**config.mk**
```make
export PLATFORM = asap7
export DESIGN_NAME = jump_instr_encoder
export DESIGN_NICKNAME = d
export VERILOG_FILES = /design/src/rtl/jump_instr_encoder.sv
export SDC_FILE = /design/constraint.sdc
export NUM_CORES = 1
export LEC_CHECK = 0
export ABC_AREA = 1
export BUFFER_PORTS_ARGS = -buffer_cell BUFx2_ASAP7_75t_R
export CORE_MARGIN = 3
export CORE_UTILIZATION = 35
export CORNER = TC
export DETAILED_ROUTE_END_ITERATION = 8
export PLACE_DENSITY_LB_ADDON = 0.15
export SYNTH_ARGS = -nofsm -noshare
export SYNTH_HDL_FRONTEND = slang
export SYNTH_SLANG_ARGS = --single-unit
```
**constraint.sdc**
```tcl
# times in ps, capacitances in fF
create_clock -name clk -period 240 [get_ports clk]
set_input_delay 48 -clock clk [delete_from_list [all_inputs] [get_ports clk]]
set_output_delay 48 -clock clk [all_outputs]
set_load 1 [all_outputs]
```
**src/rtl/jump_instr_encoder.sv**
```systemverilog
// jump_instr_encoder
//   Packs a jump target address into a MIPS J-type word (J or JAL) relative
//   to the jump's own PC. Two-stage valid/ready pipeline, one word per cycle,
//   unencodable targets flagged (the word is still emitted).
//
// Ports
//   clk, rst_n       rising-edge clock, synchronous active-low reset
//   in_valid/ready   request handshake (in_ready independent of in_valid)
//   in_link          1 = JAL, 0 = J
//   in_pc            address of the jump instruction itself
//   in_target        desired jump target address
//   out_valid/ready  result handshake
//   out_instr        {opcode, target[27:2]}
//   out_err_align    target[1:0] != 0
//   out_err_region   target[31:28] != (pc+4)[31:28]
//   err_count        saturating count of erroneous words delivered
module jump_instr_encoder #(
  parameter logic [5:0]  OPCODE_J   = 6'b000010,
  parameter logic [5:0]  OPCODE_JAL = 6'b000011,
  parameter int unsigned ERR_CNT_W  = 8
) (
  input  logic                 clk,
  input  logic                 rst_n,
  input  logic                 in_valid,
  output logic                 in_ready,
  input  logic                 in_link,
  input  logic [31:0]          in_pc,
  input  logic [31:0]          in_target,
  output logic                 out_valid,
  input  logic                 out_ready,
  output logic [31:0]          out_instr,
  output logic                 out_err_align,
  output logic                 out_err_region,
  output logic [ERR_CNT_W-1:0] err_count
);

  // Stage-1 encode (combinational, registered into S1)
  logic [31:0] pc4;
  logic [31:0] instr_d;
  logic        align_err_d;
  logic        region_err_d;

  always_comb begin
    pc4          = in_pc + 32'd4;          // wraps modulo 2^32
    align_err_d  = |in_target[1:0];
    region_err_d = (in_target[31:28] != pc4[31:28]);
    instr_d      = {(in_link ? OPCODE_JAL : OPCODE_J), in_target[27:2]};
  end

  // Stage-1 register
  logic        s1_valid;
  logic [31:0] s1_instr;
  logic        s1_err_align;
  logic        s1_err_region;

  // Handshake / advance control
  logic s2_free;
  logic in_accept;
  logic s1_adv;
  logic out_fire;

  assign s2_free   = !out_valid || out_ready;
  assign in_ready  = !s1_valid || s2_free;
  assign in_accept = in_valid && in_ready;
  assign s1_adv    = s1_valid && s2_free;
  assign out_fire  = out_valid && out_ready;

  always_ff @(posedge clk) begin
    if (!rst_n) begin
      s1_valid      <= 1'b0;
      s1_instr      <= '0;
      s1_err_align  <= 1'b0;
      s1_err_region <= 1'b0;
    end else begin
      // A new accept always refills S1; otherwise S1 empties once it advances.
      if (in_accept) begin
        s1_valid      <= 1'b1;
        s1_instr      <= instr_d;
        s1_err_align  <= align_err_d;
        s1_err_region <= region_err_d;
      end else if (s1_adv) begin
        s1_valid <= 1'b0;
      end
    end
  end

  // Stage-2 / output register: out_* come straight from these flops and
  // hold while out_valid && !out_ready.
  always_ff @(posedge clk) begin
    if (!rst_n) begin
      out_valid      <= 1'b0;
      out_instr      <= '0;
      out_err_align  <= 1'b0;
      out_err_region <= 1'b0;
    end else begin
      if (s1_adv) begin
        out_valid      <= 1'b1;
        out_instr      <= s1_instr;
        out_err_align  <= s1_err_align;
        out_err_region <= s1_err_region;
      end else if (out_ready) begin
        out_valid <= 1'b0;
      end
    end
  end

  // Saturating count of delivered erroneous words
  always_ff @(posedge clk) begin
    if (!rst_n) begin
      err_count <= '0;
    end else if (out_fire && (out_err_align || out_err_region)
                 && (err_count != '1)) begin
      err_count <= err_count + ERR_CNT_W'(1);
    end
  end

endmodule

```
==> metrics.md, run 1 <==
| Metric | Value |
|---|---|
| Status | `finished, violations left` |
| Failing checks | `setup timing` |
| Max Fclk | `4000 MHz` |
| Pre-CTS setup slack | `-6.61 ps` |
| Via count | `3714` |
| Share of the synthesized area in the top cell type | `0.400` |
| First-pass GRT wire length | `approximately 1.8 mm` |
| Fillers | `761` |
| GRT Util Overall | `0.0448` |
| Reg clk slew, reported paths | `23 ps` |
| P&R area growth vs syn | `26.6%` |
| Worst stage delay on the critical path | `59 ps` |
| Worst Path Arrival | `202 ps` |
| Vias in the first global route | `3579` |
| CTS tree | `done` |
| Placed cell area | `about 62 µm²` |
| Die height | `18.1 µm` |
| Unique masters post-synth | `24` |
| Die area | `327 µm²` |
| Share of post-route cells with drive strength above 1 | `0.480` |
| DRT antenna net count | `0` |
| Final worst setup slack | `-10.2 ps` |
| Initial DRC Count | `57` |
| Final setup viols | `1` |
| CP startpoint | `out_valid` |
| Least-Margin Pin Slew | `70.0 ps` |
| Leak | `roughly 56 nW` |
| Design Area, Final | `64.6 µm²` |
| Max Slew Vio Count | `0` |
| PortBufs | `106` |
| Post-synth top area cell | `DFFHQNx1` |
| Root Driver | `BUFx4` |
| Commonest cells in the netlist | `INVx1 (81), NAND2x1 (81), DFFHQNx1 (70)` |
| Min-delay src | `in_valid` |
| I/O pins | `113` |
| RSZ-0062 raised after global routing | `yes` |
| Crit path time final | `250 ps` |
| Peak VDD IR | `0.00360 V` |
| DRT Pass-1 Iters | `2` |
| Largest net degree at the start of global routing | `just over 60` |
| Hold buffers post-CTS | `0` |
| Worst setup SP type | `flop` |
| Final WL | `1.22 mm` |
| Layout net count | `627` |
| Final Hold Fails | `0` |
| Synth Flop Type | `DFFHQNx1` |
| Drt wl/cell | `1.89 µm` |
| Design Power | `759 µW` |
| CTS Buf Count | `9` |
| Yosys warns | `1` |
| Worst r2r src | `out_valid` |
| Synth Cell Area | `51.1 µm²` |
| Placed wire-length estimate | `966 µm` |
| Congestion Overflow GR | `0` |
| Drc violations | `0` |
| Clock net sink count | `70` |
| MaxCap Viol Count | `0` |
| Initial Util | `0.365` |
| DIE WIDTH | `about 18 µm` |
| CP endpoint kind | `primary output` |
| Crit path cell chain | `BUFx6f > NOR2x2 > AND2x4 > INVx2 > BUFx3` |
| Clock skew | `4.24 ps` |
| Avg Cell Area, Syn | `0.119 µm²` |
| Core area | `140 µm²` |
| Routability cong. | `0.504` |
| Synth top area cells | `DFFHQNx1 (40%), NAND2x1 (14%), OA21x2 (12%)` |
| Worst-Skew Late Latency | `62 ps` |
| Cell with the largest stage delay on the worst path | `DFFHQNx1` |
| Tightest Hold Check Type | `in -> reg` |
| Power per cell area | `about 12000 nW/µm²` |
| Crit Path Max Fanout | `3` |
| Core Rows | `43` |
| Sequential-to-total area share from yosys stat | `0.400` |
| Synth async-reset ratio | `0` |
| Worst Hold Depth | `2` |
| Slew headroom | `0.781` |
| Antenna Cells | `0` |
| Syn Inst Count | `430` |
| Yosys reg bits | `70` |
| Tcrit/Tclk final | `1.04` |
| Vias per cell | `5.74` |
| Clk buf depth | `2` |
| R2r worst-path depth | `9` |
| Kind of critical path | `reg -> out` |
| H-Tree Level Count | `3` |
| Data required, critical path | `192 ps` |
[critical path: cells and delay by family (launching register included)]
family        cells  cell delay, ps
buf+inv           3              47
flops             1              59
simple gates      2              33
[cell usage in the layout, fill, tap and decap left out, drive strengths merged]
cell,count
BUF,151
INV,87
NAND2,82
DFFHQN,70
OA21,60
OA211,31
NOR2,31
AND2,9
AO21,6
OAI21,6
NAND3,5
AND3,4
AOI21,4
NOR3,4
XOR2,4
TIELO,4
AND4,1
OR3,1
OR2,1
[flip-flops by register name (all words and copies together) (netlist names)]
name / flops
err_count: 8
out_err_align: 1
out_err_region: 1
out_instr: 28
out_valid: 1
s1_err_align: 1
s1_err_region: 1
s1_instr: 28
s1_valid: 1
[per-layer routing]
metal / routed length [µm] / global-route usage
M7: 0 / 0
M6: 0 / 0
M5: 100 / 0.0272
M4: 161 / 0.0305
M3: 521 / 0.0791
M2: 437 / 0.0853
[through the flow]
| stage | hold WS [ps] | std cells | utilization | setup TNS (ps) |
|---|---|---|---|---|
| after CTS | 9.09 | 644 | 0.459 | -12.5 |
| after detailed placement | 66.8 | 628 | 0.446 | -6.61 |
| after global placement | 66.9 | 628 | 0.446 | -4.14 |
| after global routing | 7.99 | 647 | 0.462 | -36.8 |
| final | 10.7 | 647 | 0.462 | -10.2 |
| after floorplan | 58.7 | 433 | - | 0 |
[final timing paths]
| kind | end | slack (ps) |
|---|---|---|
| hold reg to reg | s1_err_region | 67 |
| hold / removal | s1_valid | 11 |
| setup / recovery | in_ready | -10 |
| setup reg to reg | err_count[6] | 2 |
[power by group]
part / total, mW / switching [mW] / internal (mW)
combinational: 0.149 / 0.0701 / 0.0789
sequential: 0.380 / 0.0106 / 0.369
clock: 0.230 / 0.112 / 0.118
[logic make-up (layout without fill, tap and decap cells)]
kind of cell,after synthesis,after routing,synth area share
AND/OR/NAND/NOR,138,138,0.253
AO/OA/AOI/OAI,107,107,0.224
flip-flops,70,70,0.400
other,1,4,0.000857
buffers and inverters,110,238,0.110
XOR/XNOR,4,4,0.0126
[area by class of cell]
class	instances	area [µm²]	area share
clock buffer	14	1.59	0.0246
inverter	87	3.95	0.0611
multi-input combinational	249	25.2	0.389
sequential	70	20.4	0.316
tap	86	2.51	0.0388
tie	4	0.175	0.00271
timing repair buffer	137	10.8	0.168
[timing repair]
item / CTS / global route
gates cloned: 0 / 1
setup buffers: 2 / 2
endpoints found under the setup margin: 2 / 19
pin swaps: 1 / 9
resized for setup: 4 / 5
No activity file was read; power rests on OpenSTA's default activity.
==> run 2, diff against run 1 <==
--- a/config.mk
+++ b/config.mk
@@ -7,10 +7,10 @@
 export LEC_CHECK = 0
 export ABC_AREA = 1
 export BUFFER_PORTS_ARGS = -buffer_cell BUFx2_ASAP7_75t_R
-export CORE_MARGIN = 3
 export CORE_UTILIZATION = 35
 export CORNER = TC
 export DETAILED_ROUTE_END_ITERATION = 8
+export HOLD_SLACK_MARGIN = 12.0
 export PLACE_DENSITY_LB_ADDON = 0.15
 export SYNTH_ARGS = -nofsm -noshare
 export SYNTH_HDL_FRONTEND = slang
==> run 2 against run 1 <==
Clock-buffer cell count rose by 1. Utilization fell by 1.3 points. Hold slack improved by 12 ps. The flow now finishes without violations. Sequential power barely moved.
==> metrics.md, run 2 (synthesis gave the netlist of run 1 again) <==
| Metric | Value |
|---|---|
| Slew headroom | `0.727` |
| Tightest Hold Check Type | `in -> reg` |
| Fin cells | `648` |
| CP startpoint | `out_valid` |
| Tcrit/Tclk final | `0.990` |
| Core area | `143 µm²` |
| DRT Pass-1 Iters | `3` |
| Via count | `3660` |
| Least-Margin Pin Slew | `87.3 ps` |
| Cell Count Post-Placement | `630` |
| Fillers | `789` |
| Sequential cell area | `20.4 µm²` |
| Commonest non-fill, non-tap cells in the layout | `BUFx2 (109), NAND2x1 (81), INVx1 (80)` |
| Status | `completed` |
| Psw | `slightly below 200 µW` |
| Routability cong. | `0.522` |
| Drt wl/cell | `around 1.5 µm` |
| Drc violations | `0` |
| Setup TNS | `0 ps` |
| Clock skew | `3.46 ps` |
| Max Fclk | `4210 MHz` |
| Flop2flop setup slack | `between 2 and 3 ps` |
| Biggest regs | `out_instr (28), s1_instr (28), err_count (8)` |
| DRT antenna net count | `0` |
| CP endpoint kind | `flop` |
| Data required, critical path | `289 ps` |
| Power per cell area | `approximately 12000 nW/µm²` |
| M2 WL | `between 400 and 500 µm` |
| Layout net count | `625` |
| Die height | `14.1 µm` |
| Reg clk slew, reported paths | `21 ps` |
| Vias per cell | `~5.6` |
| Worst Path Arrival | `between 200 and 300 ps` |
| Root Driver | `BUFx4` |
| Crit path capture | `err_count[6]` |
| Leak | `55.5 nW` |
| Internal power | `566 µW` |
| Core Rows | `44` |
| M3 Wirelength | `between 400 and 500 µm` |
| Pre-CTS setup slack | `-2.55 ps` |
| Final worst setup slack | `~2.5 ps` |
| Initial DRC Count | `55` |
| Largest net degree at the start of global routing | `47` |
| Vias in the first global route | `3760` |
| Kind of critical path | `reg -> reg` |
| Final WL | `996 µm` |
| GRT Util Overall | `0.0644` |
| Clock power share | `0.306` |
| Share of post-route cells with drive strength above 1 | `0.473` |
| Clk buf depth | `2` |
| Comb power frac | `0.193` |
| R2r worst-path depth | `9` |
| H-Tree Level Count | `3` |
| Die area | `roughly 200 µm²` |
| Final setup viols | `0` |
| Peak VDD IR | `0.00262 V` |
| Design Power | `759 µW` |
| Max Slew Vio Count | `0` |
| Crit Path Max Fanout | `4` |
| Congestion Overflow GR | `0` |
| Final Hold Fails | `0` |
| I/O pins | `~110` |
| DIE WIDTH | `approximately 14 µm` |
| Multi-input logic area | `25.0 µm²` |
| Worst r2r src | `out_valid` |
| CTS Buf Count | `9` |
| PortBufs | `106` |
| Crit path time final | `237 ps` |
| M4 WL | `99 µm` |
| Antenna Cells | `0` |
| Worst R2R End | `err_count[6]` |
| Most common cell after layout, fill and taps aside | `BUFx2` |
| P&R area growth vs syn | `26.0%` |
| Initial Util | `0.357` |
| RSZ-0062 raised after global routing | `yes` |
| MaxCap Viol Count | `0` |
| Clock net sink count | `70` |
| CTS tree | `done` |
| Flop pwr share | `0.501` |
| Worst-Skew Late Latency | `61 ps` |
| Placed wire-length estimate | `approximately 750 µm` |
| Worst setup SP type | `flop` |
| First-pass GRT wire length | `1.65 mm` |
| Switch share | `0.254` |
-- run 2: cell types whose count changed in the layout (fill, tap and decap cells not counted), sizes merged --
cell / previous run / this run
BUF: 151 / 150
-- run 2: area by class of cell --
class,instances,area share
well taps,88,0.0399
tie cells,4,0.00272
inverters,87,0.0612
multi-input cells,249,0.389
flip-flops and latches,70,0.317
repair buffers,135,0.165
clock buffers,15,0.0252
-- run 2: power by group through the flow --
stage	clock, mW	combinational, mW	sequential, mW
after global placement	0	0.145	0.394
after floorplan	0	0.0979	0.393
after CTS	0.236	0.147	0.380
after global routing	0.247	0.156	0.381
after detailed placement	0	0.146	0.394
final	0.232	0.147	0.380
-- run 2: routing by layer --
metal | global-route usage | part of all wire
M2 | 0.136 | 0.42
M3 | 0.121 | 0.44
M4 | 0.0344 | 0.099
M5 | 0.0251 | 0.044
M6 | 0 | 0
M7 | 0 | 0
-- run 2: per-stage QoR --
step | cell area (µm²) | hold slack [ps] | util
2_1_floorplan | 51.2 | 58.7 | -
3_3_place_gp | 62.4 | 67.0 | 0.436
6_report | 64.3 | 22.6 | 0.450
5_1_grt | 64.3 | 18.3 | 0.450
4_1_cts | 64.2 | 20.5 | 0.449
3_5_place_dp | 62.4 | 66.4 | 0.436
-- run 2: worst min path at each step --
stage                     depth (start not counted)  slack, ps           from            end
after floorplan                                   1         59       in_valid       s1_valid
after global placement                            2         67   s1_instr[23]   s1_instr[23]
after detailed placement                          2         66  s1_err_region  s1_err_region
after CTS                                         3         20  in_target[19]   s1_instr[17]
after global routing                              3         18  in_target[24]   s1_instr[22]
final                                             3         23  in_target[19]   s1_instr[17]
-- run 2: critical path: stages (launching register included) --
cell and delay, ps:
DFFHQNx1 58, BUFx3 26, INVx2 9, NAND2x1 8
AO21x1 24, AOI21x1 26, AND2x2 28, INVx2 10
OA21x2 26, NOR3x1 11
-- run 2: timing repair --
action	4_1_cts	5_1_grt
hold buffers	1	0
setup buffers	1	1
hold endpoints to repair	1	0
pin swaps	2	6
endpoints found under the setup margin	1	8
gates resized for setup	1	3
==> run 3, diff against run 2 <==
--- a/config.mk
+++ b/config.mk
@@ -7,11 +7,12 @@
 export LEC_CHECK = 0
 export ABC_AREA = 1
 export BUFFER_PORTS_ARGS = -buffer_cell BUFx2_ASAP7_75t_R
-export CORE_UTILIZATION = 35
+export CORE_UTILIZATION = 48
 export CORNER = TC
 export DETAILED_ROUTE_END_ITERATION = 8
 export HOLD_SLACK_MARGIN = 12.0
 export PLACE_DENSITY_LB_ADDON = 0.15
+export SKIP_CTS_REPAIR_TIMING = 1
 export SYNTH_ARGS = -nofsm -noshare
 export SYNTH_HDL_FRONTEND = slang
 export SYNTH_SLANG_ARGS = --single-unit
==> run 3 against run 2 <==
The run now ends with setup timing unresolved. Via count up 3.0%. Largest power group unchanged. Die area down 24%. Global-route usage up 1.3 points. Fmax down 4.8%. Highest routed layer unchanged. Setup slack worse by 12 ps. Sequential share of layout area down 0.40 points. Critical path type is now reg -> out. First-iteration DRC count up 3.6%.
==> metrics.md, run 3 (synthesis gave the netlist of run 1 again) <==
| Metric | Value |
|---|---|
| CP endpoint kind | `primary output` |
| Routability cong. | `0.525` |
| Largest net degree at the start of global routing | `about 50` |
| Commonest non-fill, non-tap cells in the layout | `BUFx2 (132), NAND2x1 (81), INVx1 (78)` |
| MaxCap Viol Count | `0` |
| Clock net sink count | `70` |
| Worst-Skew Late Latency | `63 ps` |
| Initial DRC Count | `57` |
| Power per cell area | `11900 nW/µm²` |
| Cell Count Post-Placement | `roughly 610` |
| Most common cell after layout, fill and taps aside | `BUFx2` |
| Layout net count | `638` |
| M2 WL | `355 µm` |
| P&R area growth vs syn | `27.6%` |
| Clk buf depth | `2` |
| Tcrit/Tclk final | `1.04` |
| Core Rows | `37` |
| Final Hold Fails | `0` |
| Design Area, Final | `around 65 µm²` |
| Fillers | `636` |
| Congestion Overflow GR | `0` |
| Biggest regs | `out_instr (28), s1_instr (28), err_count (8)` |
| Max Slew Vio Count | `0` |
| Peak VDD IR | `0.00504 V` |
| Vias in the first global route | `between 3000 and 4000` |
| Final setup viols | `6` |
| Drt wl/cell | `roughly 1.5 µm` |
| Sequential cell area | `around 20 µm²` |
| Final worst setup slack | `-9.47 ps` |
| Least-Margin Pin Slew | `107 ps` |
| Share of post-route cells with drive strength above 1 | `0.491` |
| Crit Path Max Fanout | `3` |
| M4 WL | `93 µm` |
| Multi-input logic area | `roughly 25 µm²` |
| CTS tree | `done` |
| Util after Layout | `0.636` |
| Worst Path Arrival | `201 ps` |
| Root Driver | `BUFx2` |
| First-pass GRT wire length | `1.55 mm` |
| GRT Util Overall | `0.0776` |
| Max Fclk | `4010 MHz` |
| Setup TNS | `-23.6 ps` |
| Die height | `12.3 µm` |
| Data required, critical path | `192 ps` |
| RSZ-0062 raised after global routing | `yes` |
| Initial Util | `0.498` |
| Reg clk slew, reported paths | `34 ps` |
| PortBufs | `106` |
| Kind of critical path | `reg -> out` |
| Crit path time final | `249 ps` |
| DIE WIDTH | `~12 µm` |
| Slew headroom | `0.667` |
| Placed wire-length estimate | `708 µm` |
| M3 Wirelength | `436 µm` |
| DRT antenna net count | `0` |
| Status | `finished, violations left` |
| Core area | `a little over 100 µm²` |
| Drc violations | `0` |
| Leak | `approximately 57 nW` |
| Placed cell area | `approximately 62 µm²` |
| Failing checks | `setup timing` |
| Die area | `152 µm²` |
| Antenna Cells | `0` |
| DRT Pass-1 Iters | `2` |
| Vias per cell | `5.81` |
| Worst setup SP type | `flop` |
| I/O pins | `about 110` |
| CTS Buf Count | `9` |
| Clock skew | `6.32 ps` |
| Min Hold Slack | `18.0 ps` |
| Fin cells | `648` |
| Tightest Hold Check Type | `in -> reg` |
| H-Tree Level Count | `3` |
| Final WL | `942 µm` |
| Via count | `3768` |
==> run 3: cell count changes in the layout (fill, tap and decap cells not counted), sizes merged <==
cell	change
BUF	+13
INV	+1
==> run 3: final timing paths <==
path	start	to	slack, ps	cells past startpoint
worst max-delay path	out_valid	in_ready	-9	4
worst min-delay path	in_target[11]	s1_instr[9]	18	3
worst max register to register	out_valid	err_count[6]	-7	9
worst min register to register	s1_err_region	s1_err_region	65	2
==> run 3: cell type report <==
cell class                 count  share of cell area
clock buffer                  15              0.0264
clock inverter                 1             0.00112
inverter                      87              0.0609
multi-input combinational    249               0.385
sequential                    70               0.313
tap                           74              0.0331
tie                            4             0.00268
timing repair buffer         148               0.178
==> run 3: through the flow <==
step                      setup WS, ps  power [mW]
after floorplan                   2.36       0.491
after CTS                        -20.8       0.773
after global placement           -4.61       0.536
after global routing             -22.8       0.797
final                            -9.47       0.774
after detailed placement         -6.03       0.538
==> run 3: report_power, final <==
part / internal, mW / switching [mW] / total [mW]
Clock: 0.127 / 0.119 / 0.246
Sequential: 0.368 / 0.0111 / 0.379
Combinational: 0.0800 / 0.0686 / 0.149
==> run 3: critical path, cell delays in order, from the launching register on <==
cell	delay [ps]
DFFHQNx1	68
NOR2x1	21
AND2x2	27
INVx2	7
BUFx3	16
==> run 3: routing by layer <==
metal,GRT usage,share of wire
M2,0.161,0.38
M3,0.148,0.46
M4,0.0378,0.099
M5,0.0350,0.059
M6,0,0
M7,0,0
